[src/rtl/turn_signal_seq.sv]
// turn_signal_seq: tail-light sequencer with sequential turn, hazard and brake override, stepped by a DIV-cycle prescaler
module turn_signal_seq #(
  parameter int LAMPS = 3,
  parameter int DIV   = 12500000
) (
  input  logic             Clk,
  input  logic             Rst,
  input  logic             L,
  input  logic             R,
  input  logic             H,
  input  logic             B,
  output logic [LAMPS-1:0] LLamp,
  output logic [LAMPS-1:0] RLamp,
  output logic [1:0]       Mode
);
  localparam int SW = $clog2(LAMPS + 1);
  localparam int CW = DIV > 1 ? $clog2(DIV) : 1;
  typedef enum logic [1:0] {IDLE, LEFT, RIGHT, HAZARD} mode_t;
  mode_t            mode_q, req;
  logic [SW-1:0]    step_q, step_d;
  logic [CW-1:0]    cnt_q;
  logic             brake_q, tick;
  logic [LAMPS-1:0] therm;
  always_comb begin
    req    = (H || (L && R)) ? HAZARD : L ? LEFT : R ? RIGHT : IDLE;
    tick   = cnt_q == CW'(DIV - 1);
    // out-of-range steps decode dark and fall back to 0 on the next tick
    step_d = mode_q == HAZARD ? SW'(step_q == '0) :
             (mode_q == IDLE || step_q >= SW'(LAMPS)) ? '0 : step_q + SW'(1);
    for (int i = 0; i < LAMPS; i++) therm[i] = step_q > SW'(i) && step_q <= SW'(LAMPS);
    LLamp  = mode_q == HAZARD ? {LAMPS{step_q == SW'(1)}} : mode_q == LEFT  ? therm : {LAMPS{brake_q}};
    RLamp  = mode_q == HAZARD ? {LAMPS{step_q == SW'(1)}} : mode_q == RIGHT ? therm : {LAMPS{brake_q}};
    Mode   = mode_q;
  end
  always_ff @(posedge Clk) begin
    if (Rst) begin
      mode_q  <= IDLE;
      step_q  <= '0;
      cnt_q   <= '0;
      brake_q <= 1'b0;
    end else begin
      brake_q <= B;
      if (req != mode_q) begin
        mode_q <= req;
        step_q <= '0;
        cnt_q  <= '0;
      end else begin
        cnt_q <= tick ? '0 : cnt_q + CW'(1);
        if (tick) step_q <= step_d;
      end
    end
  end
endmodule

[config.mk]
export PLATFORM = ihp-sg13g2
export DESIGN_NAME = turn_signal_seq
export DESIGN_NICKNAME = d
export VERILOG_FILES = /design/src/rtl/turn_signal_seq.sv
export SDC_FILE = /design/constraint.sdc
export NUM_CORES = 1
export LEC_CHECK = 0
export BUFFER_PORTS_ARGS = -buffer_cell sg13g2_buf_2
export CAP_MARGIN = 30
export CORE_UTILIZATION = 40
export DETAILED_ROUTE_END_ITERATION = 12
export HOLD_SLACK_MARGIN = 0.05
export PLACE_DENSITY = 0.67
export SYNTH_ARGS = -nofsm -noshare
export SYNTH_HDL_FRONTEND = slang
export SYNTH_SLANG_ARGS = --single-unit
[constraint.sdc]
create_clock -name Clk -period 3.8 [get_ports Clk]
set_clock_uncertainty 0.2 [all_clocks]
set_input_delay 0.19 -clock Clk [delete_from_list [all_inputs] [get_ports Clk]]
set_output_delay 0.19 -clock Clk [all_outputs]
set_load 0.02 [all_outputs]
== Yosys cells after proc, flatten, opt, wreduce, memory -nomap -nowiden ==
Cells that the tools add are included.
W data, S select, Z words.

* Register bits after elaboration: 29
* Input bits: 6
* Output and inout port bits: 8

* Muxes and demuxes: 9
* Reduce and logical (&&, ||, !) cells: 7
* Magnitude comparators: 4
* Add/sub/neg operators: 2
* Eq/ne operators: 6

{| class="wikitable"
|+ Operators by type and width
! operator !! number
|-
| $add A24 B1 Y24 const B || 1
|-
| $eq A24 B24 Y1 const B || 1
|-
| $mux W3 || 4
|-
| $mux W2 || 5
|-
| $eq A2 B1 Y1 const B || 2
|-
| $eq A2 B2 Y1 const B || 2
|-
| $gt A2 B1 Y1 const B || 2
|-
| $logic_not A2 Y1 || 2
|-
| $reduce_or A3 Y1 || 1
|-
| $add A2 B1 Y2 const B || 1
|-
| $ge A2 B2 Y1 const B || 1
|-
| $gt A2 B2 Y1 const B || 1
|-
| $logic_or A1 B1 Y1 || 2
|-
| $ne A2 B2 Y1 || 1
|-
| $reduce_or A2 Y1 || 1
|-
| $logic_and A1 B1 Y1 || 1
|}

== Depth between registers and ports, before layout ==
Gate-level depths: netlist of the first run.

* Word-level depth: 5
* Mapped depth: 7
* Depth with buffers taken out: 5

== Worst setup path after synthesis of the first run ==
Ideal clock, no wire load.

* Kind: flip-flop to flip-flop
* From: reg cnt_q[7]
* To: reg cnt_q[19]
* Arrival: 1.007 ns
* Slack: 2.471 ns
* Setup time: 0.122 ns
* Required time: 3.478 ns
* Cell stages (with the launch flop): 8
* Clock period less this slack: 1.329 ns
* Cells stage by stage: dfrbpq_1 -> and4_1 -> buf_2 -> and4_1 -> buf_4 -> nand4_1 -> xor2_1 -> nor2_1

* Cells in the longest elaborated chain, start to end: 2
* Elaborated cells between the ends (all ways): 3
* Classes of those cells: add/sub (1); eq/ne (1); reduce/logical (1)

{| class="wikitable"
|+ RTL lines
! what !! line !! RTL
|-
| start: declaration || 21 || <nowiki>logic [CW-1:0] cnt_q;</nowiki>
|-
| start signal: assignment || 48 || <nowiki>cnt_q <= tick ? '0 : cnt_q + CW'(1);</nowiki>
|-
| parallel branches: the longest is 2 deep, another holds $add A24 B1 Y24 || n/a ||
|}

Several ways; the timed one is not identified.
A chain may end at the register's enable or synchronous reset.

== Worst setup path after layout of the first run ==
* From: reg cnt_q[1]
* To: reg cnt_q[2]

The elaborated chain is that of the path after synthesis.

==> flow_summary.json, run 1 <==
{
  "status": "completed",
  "start_util_pct": 41.6,
  "rows": 22,
  "diodes": 0,
  "num_vias": 1223,
  "netlist_area_mm2": 0.00295,
  "pre_cts_slack_ps": 2070,
  "crit_chain": "nand4_1 -> nor4_2 -> nand4_1 -> nand2b_2 -> buf_1 -> nor2_1",
  "swShare_pct": 15.3,
  "crit_path_end_kind": "register",
  "worst_slack_ps": 2110,
  "finalHoldViolations": 0,
  "wirelength_um": 4050,
  "slowest_delay_ps": 270,
  "regArea_mm2": 0.00142,
  "comb_power_share_pct": 5.0,
  "core_mm2": 0.00711,
  "cts.sinks": 29,
  "slew_headroom_pct": 88.8,
  "ant_nets": 0,
  "yosysUniqueCellTypes": 29,
  "yosys_warnings": 1,
  "root_buffer": "buf_4",
  "dp_hpwl_um": 2870,
  "first_pass_iters": 4,
  "yosys.area_share.simple_pct": 28.1,
  "layout-drive-gt1-share_pct": 14.8,
  "ys.flop_type": "dfrbpq_1",
  "synth.area.mux_share_pct": 0.614,
  "arrival_ps": 1590,
  "critPathKind": "reg -> reg",
  "cpMostUsedCell": "nand4_1",
  "grt_pass1_wl_um": 6760,
  "overflow": 0,
  "rsz0062_at_grt": "false",
  "synthCells": 173,
  "yosysMostFrequentCell": "dfrbpq_1",
  "crit_required_ps": 3700,
  "path_max_fanout": 8,
  "synth-seq-cells": 29,
  "post-route-min-period_ps": 1690,
  "die_x_um": 121,
  "crit_buf_inv": 1,
  "drv_cap": 0,
  "portBuffers": 13,
  "die_h_um": 121,
  "num-nets-final": 235,
  "drc_errors": 0,
  "ios": 14,
  "leakagePower_nw": 237,
  "antenna_found_initial": 0,
  "drtIter0Drc": 59,
  "nFillCells": 434,
  "synth_xor_area_share_pct": 13.3,
  "ys_top_cells_by_count": "dfrbpq_1 (29), xor2_1 (22), nor2_1 (18)",
  "fmax_ghz": 0.591,
  "yosys-top-cells-area": "dfrbpq_1 (48%), xor2_1 (11%), nor2_1 (4.4%), nor2_2 (3.7%), nand4_1 (3.3%)",
  "grt_max_degree": 9,
  "clkLatencyLatePin_ps": 220,
  "grt_pass1_vias": 1204,
  "vias_per_cell": 5.32,
  "wl_per_cell_um": 17.6,
  "yosysSeqAreaShare_pct": 48.1,
  "tap_cells": 0,
  "fin_area_mm2": 0.00344,
  "synth_area_per_cell_um2": 17.1,
  "hold_path_class": "reg -> reg",
  "power.density_mw_per_mm2": 177,
  "p_sw_w": 0.0000934,
  "place_area_mm2": 0.00320,
  "clk_path_buf_depth": 2,
  "cp_slowest_cell": "nand4_1",
  "peakVddDrop_uv": 819,
  "seqPwrFrac_pct": 68.4,
  "clk_pin_slew_ps": 40,
  "path_delay_family": "simple AND/OR/NAND/NOR gates",
  "startpoint_type": "register",
  "die_area_mm2": 0.0146,
  "track_usage_pct": 4.35,
  "synth_comb_area_leader": "simple AND/OR/NAND/NOR gates",
  "cts_max_level": 3,
  "min_period_over_period_pct": 44.6,
  "drv_fanout": 0,
  "cts_tree": "built",
  "setup_viol": 0,
  "multi_input_comb_area_mm2": 0.00137,
  "cts_buffers": 9,
  "synth_compound_area_share_pct": 4.30,
  "internal_power_w": 0.000516,
  "area_growth_syn_to_layout_pct": 16.6,
  "cts_repair_resize_count": 0,
  "worstMarginPinSlew_ps": 280,
  "yosysTopAreaCell": "dfrbpq_1",
  "synth_top_area_share_pct": 48.1,
  "place_congestion": 0.436,
  "finalMaxSlewViolations": 0,
  "finalSetupTns_ps": 0,
  "clkPwrFrac_pct": 26.6
}
==> area by class of cell <==
cell class | count | area share, %
Sequential cell | 29 | 41.3
Multi-Input combinational cell | 128 | 39.7
Timing Repair Buffer | 26 | 7.75
Tie cell | 29 | 6.11
Clock buffer | 9 | 3.79
Inverter | 6 | 0.948
Clock inverter | 3 | 0.474
==> worst paths after layout <==
| path | startpoint | endpoint | slack (ps) | depth (start not counted) |
|---|---|---|---|---|
| worst max-delay path | cnt_q[1] | cnt_q[2] | 2110 | 6 |
| worst min-delay path | cnt_q[0] | cnt_q[0] | 130 | 1 |
| worst max register to register | cnt_q[1] | cnt_q[2] | 2110 | 6 |
| worst min register to register | cnt_q[0] | cnt_q[0] | 130 | 1 |
==> layout by cell type (no fill, tap or decap) <==
master and instances:
a21oi_1 8, and2_1 4, and3_1 1, and4_1 6
buf_1 7, buf_2 13, buf_4 9, dfrbpq_1 29
dlygate4sd3_1 6, inv_1 9, mux2_1 1, nand2_1 11
nand2b_1 4, nand2b_2 1, nand3_1 9, nand4_1 9
nor2_1 18, nor2_2 10, nor2b_1 4, nor3_1 3
nor4_1 2, nor4_2 1, o21ai_1 6, or2_1 1
or3_1 1, or4_1 1, tiehi 29, xnor2_1 5
xor2_1 22
==> sequential cells by signal, summed over array words and instances (netlist names) <==
| signal | flops |
|---|---|
| step_q | 2 |
| Mode | 2 |
| cnt_q | 24 |
| brake_q | 1 |
==> logic make-up after synthesis <==
group / count (synthesis)
DFF: 29
and+or+nand+nor: 86
muxes: 1
other: 1
AOI/OAI and AO/OA: 14
xor gates and xnor gates: 27
buffers and inverters: 15
==> power groups by stage <==
stage	Combinational (W)	Clock [W]	Sequential (W)
4_1_cts	0.0000304	0.000168	0.000417
3_5_place_dp	0.0000264	0	0.000421
5_1_grt	0.0000342	0.000182	0.000417
2_1_floorplan	0.0000194	0	0.000421
6_report	0.0000306	0.000162	0.000417
3_3_place_gp	0.0000260	0	0.000421
==> layer usage <==
| metal | share of wire (%) | wire length, um | track usage (%) | vias to the layer above |
|---|---|---|---|---|
| Metal1 | - | - | - | 690 |
| Metal3 | 37 | 1510 | 6.16 | 20 |
| Metal4 | 1.1 | 43 | 0 | 2 |
| Metal5 | 0.049 | 2 | 0 | - |
| Metal2 | 61 | 2490 | 11.9 | 511 |
==> through the flow <==
stage	total power, W	instances	utilization (%)	hold slack (ps)
final	0.000610	230	48.5	130
after global routing	0.000633	230	48.5	164
after CTS	0.000615	230	48.5	133
after detailed placement	0.000448	212	45.0	123
after global placement	0.000447	212	45.0	121
after floorplan	0.000441	201	-	42.7
==> timing repair <==
item	in CTS	in global routing
hold buffers	6	0
setup buffers	0	0
hold endpoints to repair	3	0
No activity file was read; power rests on OpenSTA's default activity.
==> run 2: changes to the inputs <==
Settings changed: ABC_AREA set to 1, PLACE_DENSITY 0.67 to 0.7.
Clock period 3.8 ns to 1.5 ns, I/O delays scaled along.
==> flow_summary.json, run 2 <==
{
  "status": "finished, violations left",
  "violations": "negative setup slack",
  "wirelength_um": 4340,
  "clk_pin_slew_ps": 40,
  "yosysTopAreaCell": "dfrbpq_1",
  "overflow": 0,
  "largest_reg_flops": 24,
  "leakagePower_nw": 193,
  "grt_max_degree": 9,
  "startpoint_type": "register",
  "finalPower_w": 0.00155,
  "cts_max_level": 3,
  "die_h_um": 116,
  "rows": 21,
  "crit_required_ps": 1410,
  "ys.flop_type": "dfrbpq_1",
  "die_x_um": 116,
  "rsz0062_at_grt": "true",
  "yosysSeqAreaShare_pct": 53.6,
  "root_buffer": "buf_4",
  "critPathKind": "reg -> reg",
  "post-route-min-period_ps": 1620,
  "min_period_over_period_pct": 108,
  "worstMarginPinSlew_ps": 189,
  "yosysMostFrequentCell": "nor2_1",
  "wl_per_cell_um": 16.3,
  "start_util_pct": 41.2,
  "layout_commonest_cell": "nor2_1",
  "synth_area_per_cell_um2": 15.0,
  "arrival_ps": 1530,
  "die_area_mm2": 0.0136,
  "synth-seq-cells": 29,
  "cts_buffers": 9,
  "clkLatencyLatePin_ps": 220,
  "cts_tree": "built",
  "place_congestion": 0.436,
  "ys_top_cells_by_count": "nor2_1 (36), dfrbpq_1 (29), inv_1 (28)",
  "portBuffers": 13,
  "tap_cells": 0,
  "track_usage_pct": 4.75,
  "ant_nets": 0,
  "nFillCells": 371,
  "synth_top_area_share_pct": 53.6,
  "drc_errors": 0,
  "setup_viol": 9,
  "dp_hpwl_um": 3060,
  "cts.sinks": 29,
  "fmax_ghz": 0.618,
  "drtIter0Drc": 59,
  "vias_per_cell": 5.02,
  "antenna_found_initial": 0,
  "finalMaxSlewViolations": 0,
  "power.density_mw_per_mm2": 433,
  "ios": 14,
  "first_pass_iters": 4,
  "clk_path_buf_depth": 2,
  "yosys_warnings": 1,
  "slew_headroom_pct": 92.4,
  "yosys-top-cells-area": "dfrbpq_1 (54%), nor2_1 (9.8%), nor3_1 (6.8%), inv_1 (5.7%), o21ai_1 (3.8%)",
  "stdcell_count": 267,
  "num_vias": 1340,
  "crit_path_end_kind": "register",
  "grt_pass1_wl_um": 7060,
  "netlist_area_mm2": 0.00265,
  "diodes": 0,
  "final_cell_mix": "nor2_1 (30), tiehi (29), inv_1 (28), buf_1 (28), dfrbpq_1 (26)",
  "synthCells": 177,
  "yosysUniqueCellTypes": 23,
  "hold_path_class": "in -> reg",
  "area_growth_syn_to_layout_pct": 34.8,
  "path_max_fanout": 5,
  "num-nets-final": 272,
  "final_util_pct": 55.5,
  "finalHoldViolations": 0,
  "drv_cap": 0,
  "grt_pass1_vias": 1298,
  "place_inst": 238,
  "largest_register": "cnt_q",
  "worst_slack_ps": -119,
  "drv_fanout": 0,
  "peakVddDrop_uv": 2280,
  "layout-drive-gt1-share_pct": 22.8,
  "core_mm2": 0.00644
}
==> run 2: cell types whose count changed after synthesis, moves of 4 or more <==
cell	change
nor3_2	+5
nand2b_1	-4
xor2_1	-22
nor2_1	+18
and4_1	-6
o21ai_1	+5
nand3_1	-7
nor3_1	+17
nor2_2	-9
inv_1	+22
xnor2_1	-4
==> run 2: power breakdown <==
| part | internal (W) | switching (W) |
|---|---|---|
| logic | 0.0000300 | 0.0000421 |
| clock network | 0.000225 | 0.000194 |
| registers | 0.00105 | 0.00000413 |
==> run 2: path summary, 6_finish.rpt <==
check	startpoint	endpoint	slack (ps)	cells past startpoint
hold / removal	H	cnt_q[5]	30	6
setup reg to reg	cnt_q[1]	cnt_q[21]	-120	11
setup / recovery	cnt_q[1]	cnt_q[21]	-120	11
hold reg to reg	cnt_q[17]	cnt_q[17]	110	2
==> run 2: stage by stage <==
step	setup TNS, ps	setup slack [ps]	instance area, um^2	hold WS (ps)
after floorplan	-632	-122	2870	-72.2
after global placement	-258	-81.2	3130	17.6
after detailed placement	-443	-100	3130	19.6
after CTS	-245	-71.5	3480	60.8
after global routing	-1650	-208	3580	51.1
final	-577	-119	3580	34.9
==> run 2: logic make-up (layout without fill, tap and decap cells) <==
logic type / Yosys count / in the layout / synth area share [%]
other: 1 / 29 / 0.274
XOR/XNOR: 1 / 1 / 0.547
flip-flops: 29 / 29 / 53.6
AND/OR/NAND/NOR: 96 / 96 / 32.5
AO/OA/AOI/OAI: 19 / 19 / 6.57
buffers and inverters: 31 / 93 / 6.57
==> run 2: layer usage <==
metal   wire (um)  track usage (%)  up-vias
Metal3       1660             6.48       13
Metal4         44                0        0
Metal2       2630             13.5      577
Metal1          -                -      750
Metal5          0                0        -
==> run 2: cell type report <==
| cell class | instances | area (um^2) | area share, % |
|---|---|---|---|
| clock inverters | 3 | 16.3 | 0.457 |
| flip-flops and latches | 29 | 1430 | 39.9 |
| inverters | 29 | 169 | 4.72 |
| clock buffers | 9 | 131 | 3.65 |
| repair buffers | 52 | 486 | 13.6 |
| tie cells | 29 | 210 | 5.89 |
| multi-input cells | 116 | 1140 | 31.8 |
==> run 2: critical path, stage by stage (launching register included) <==
cell	delay [ps]
dfrbpq_2	190
nand2_2	60
nor3_2	80
nand4_1	160
nor3_2	110
nand4_1	190
nor3_2	180
nand2_2	130
inv_4	50
nand2b_2	60
nand2_1	60
nor2_2	40
==> run 2: timing repair <==
action / CTS / global route
setup buffers: 10 / 6
gates cloned: 0 / 0
gates resized for setup: 5 / 18
hold buffers: 7 / 0
pin swaps: 3 / 5
setup endpoints to repair: 8 / 24
hold endpoints to repair: 6 / 0
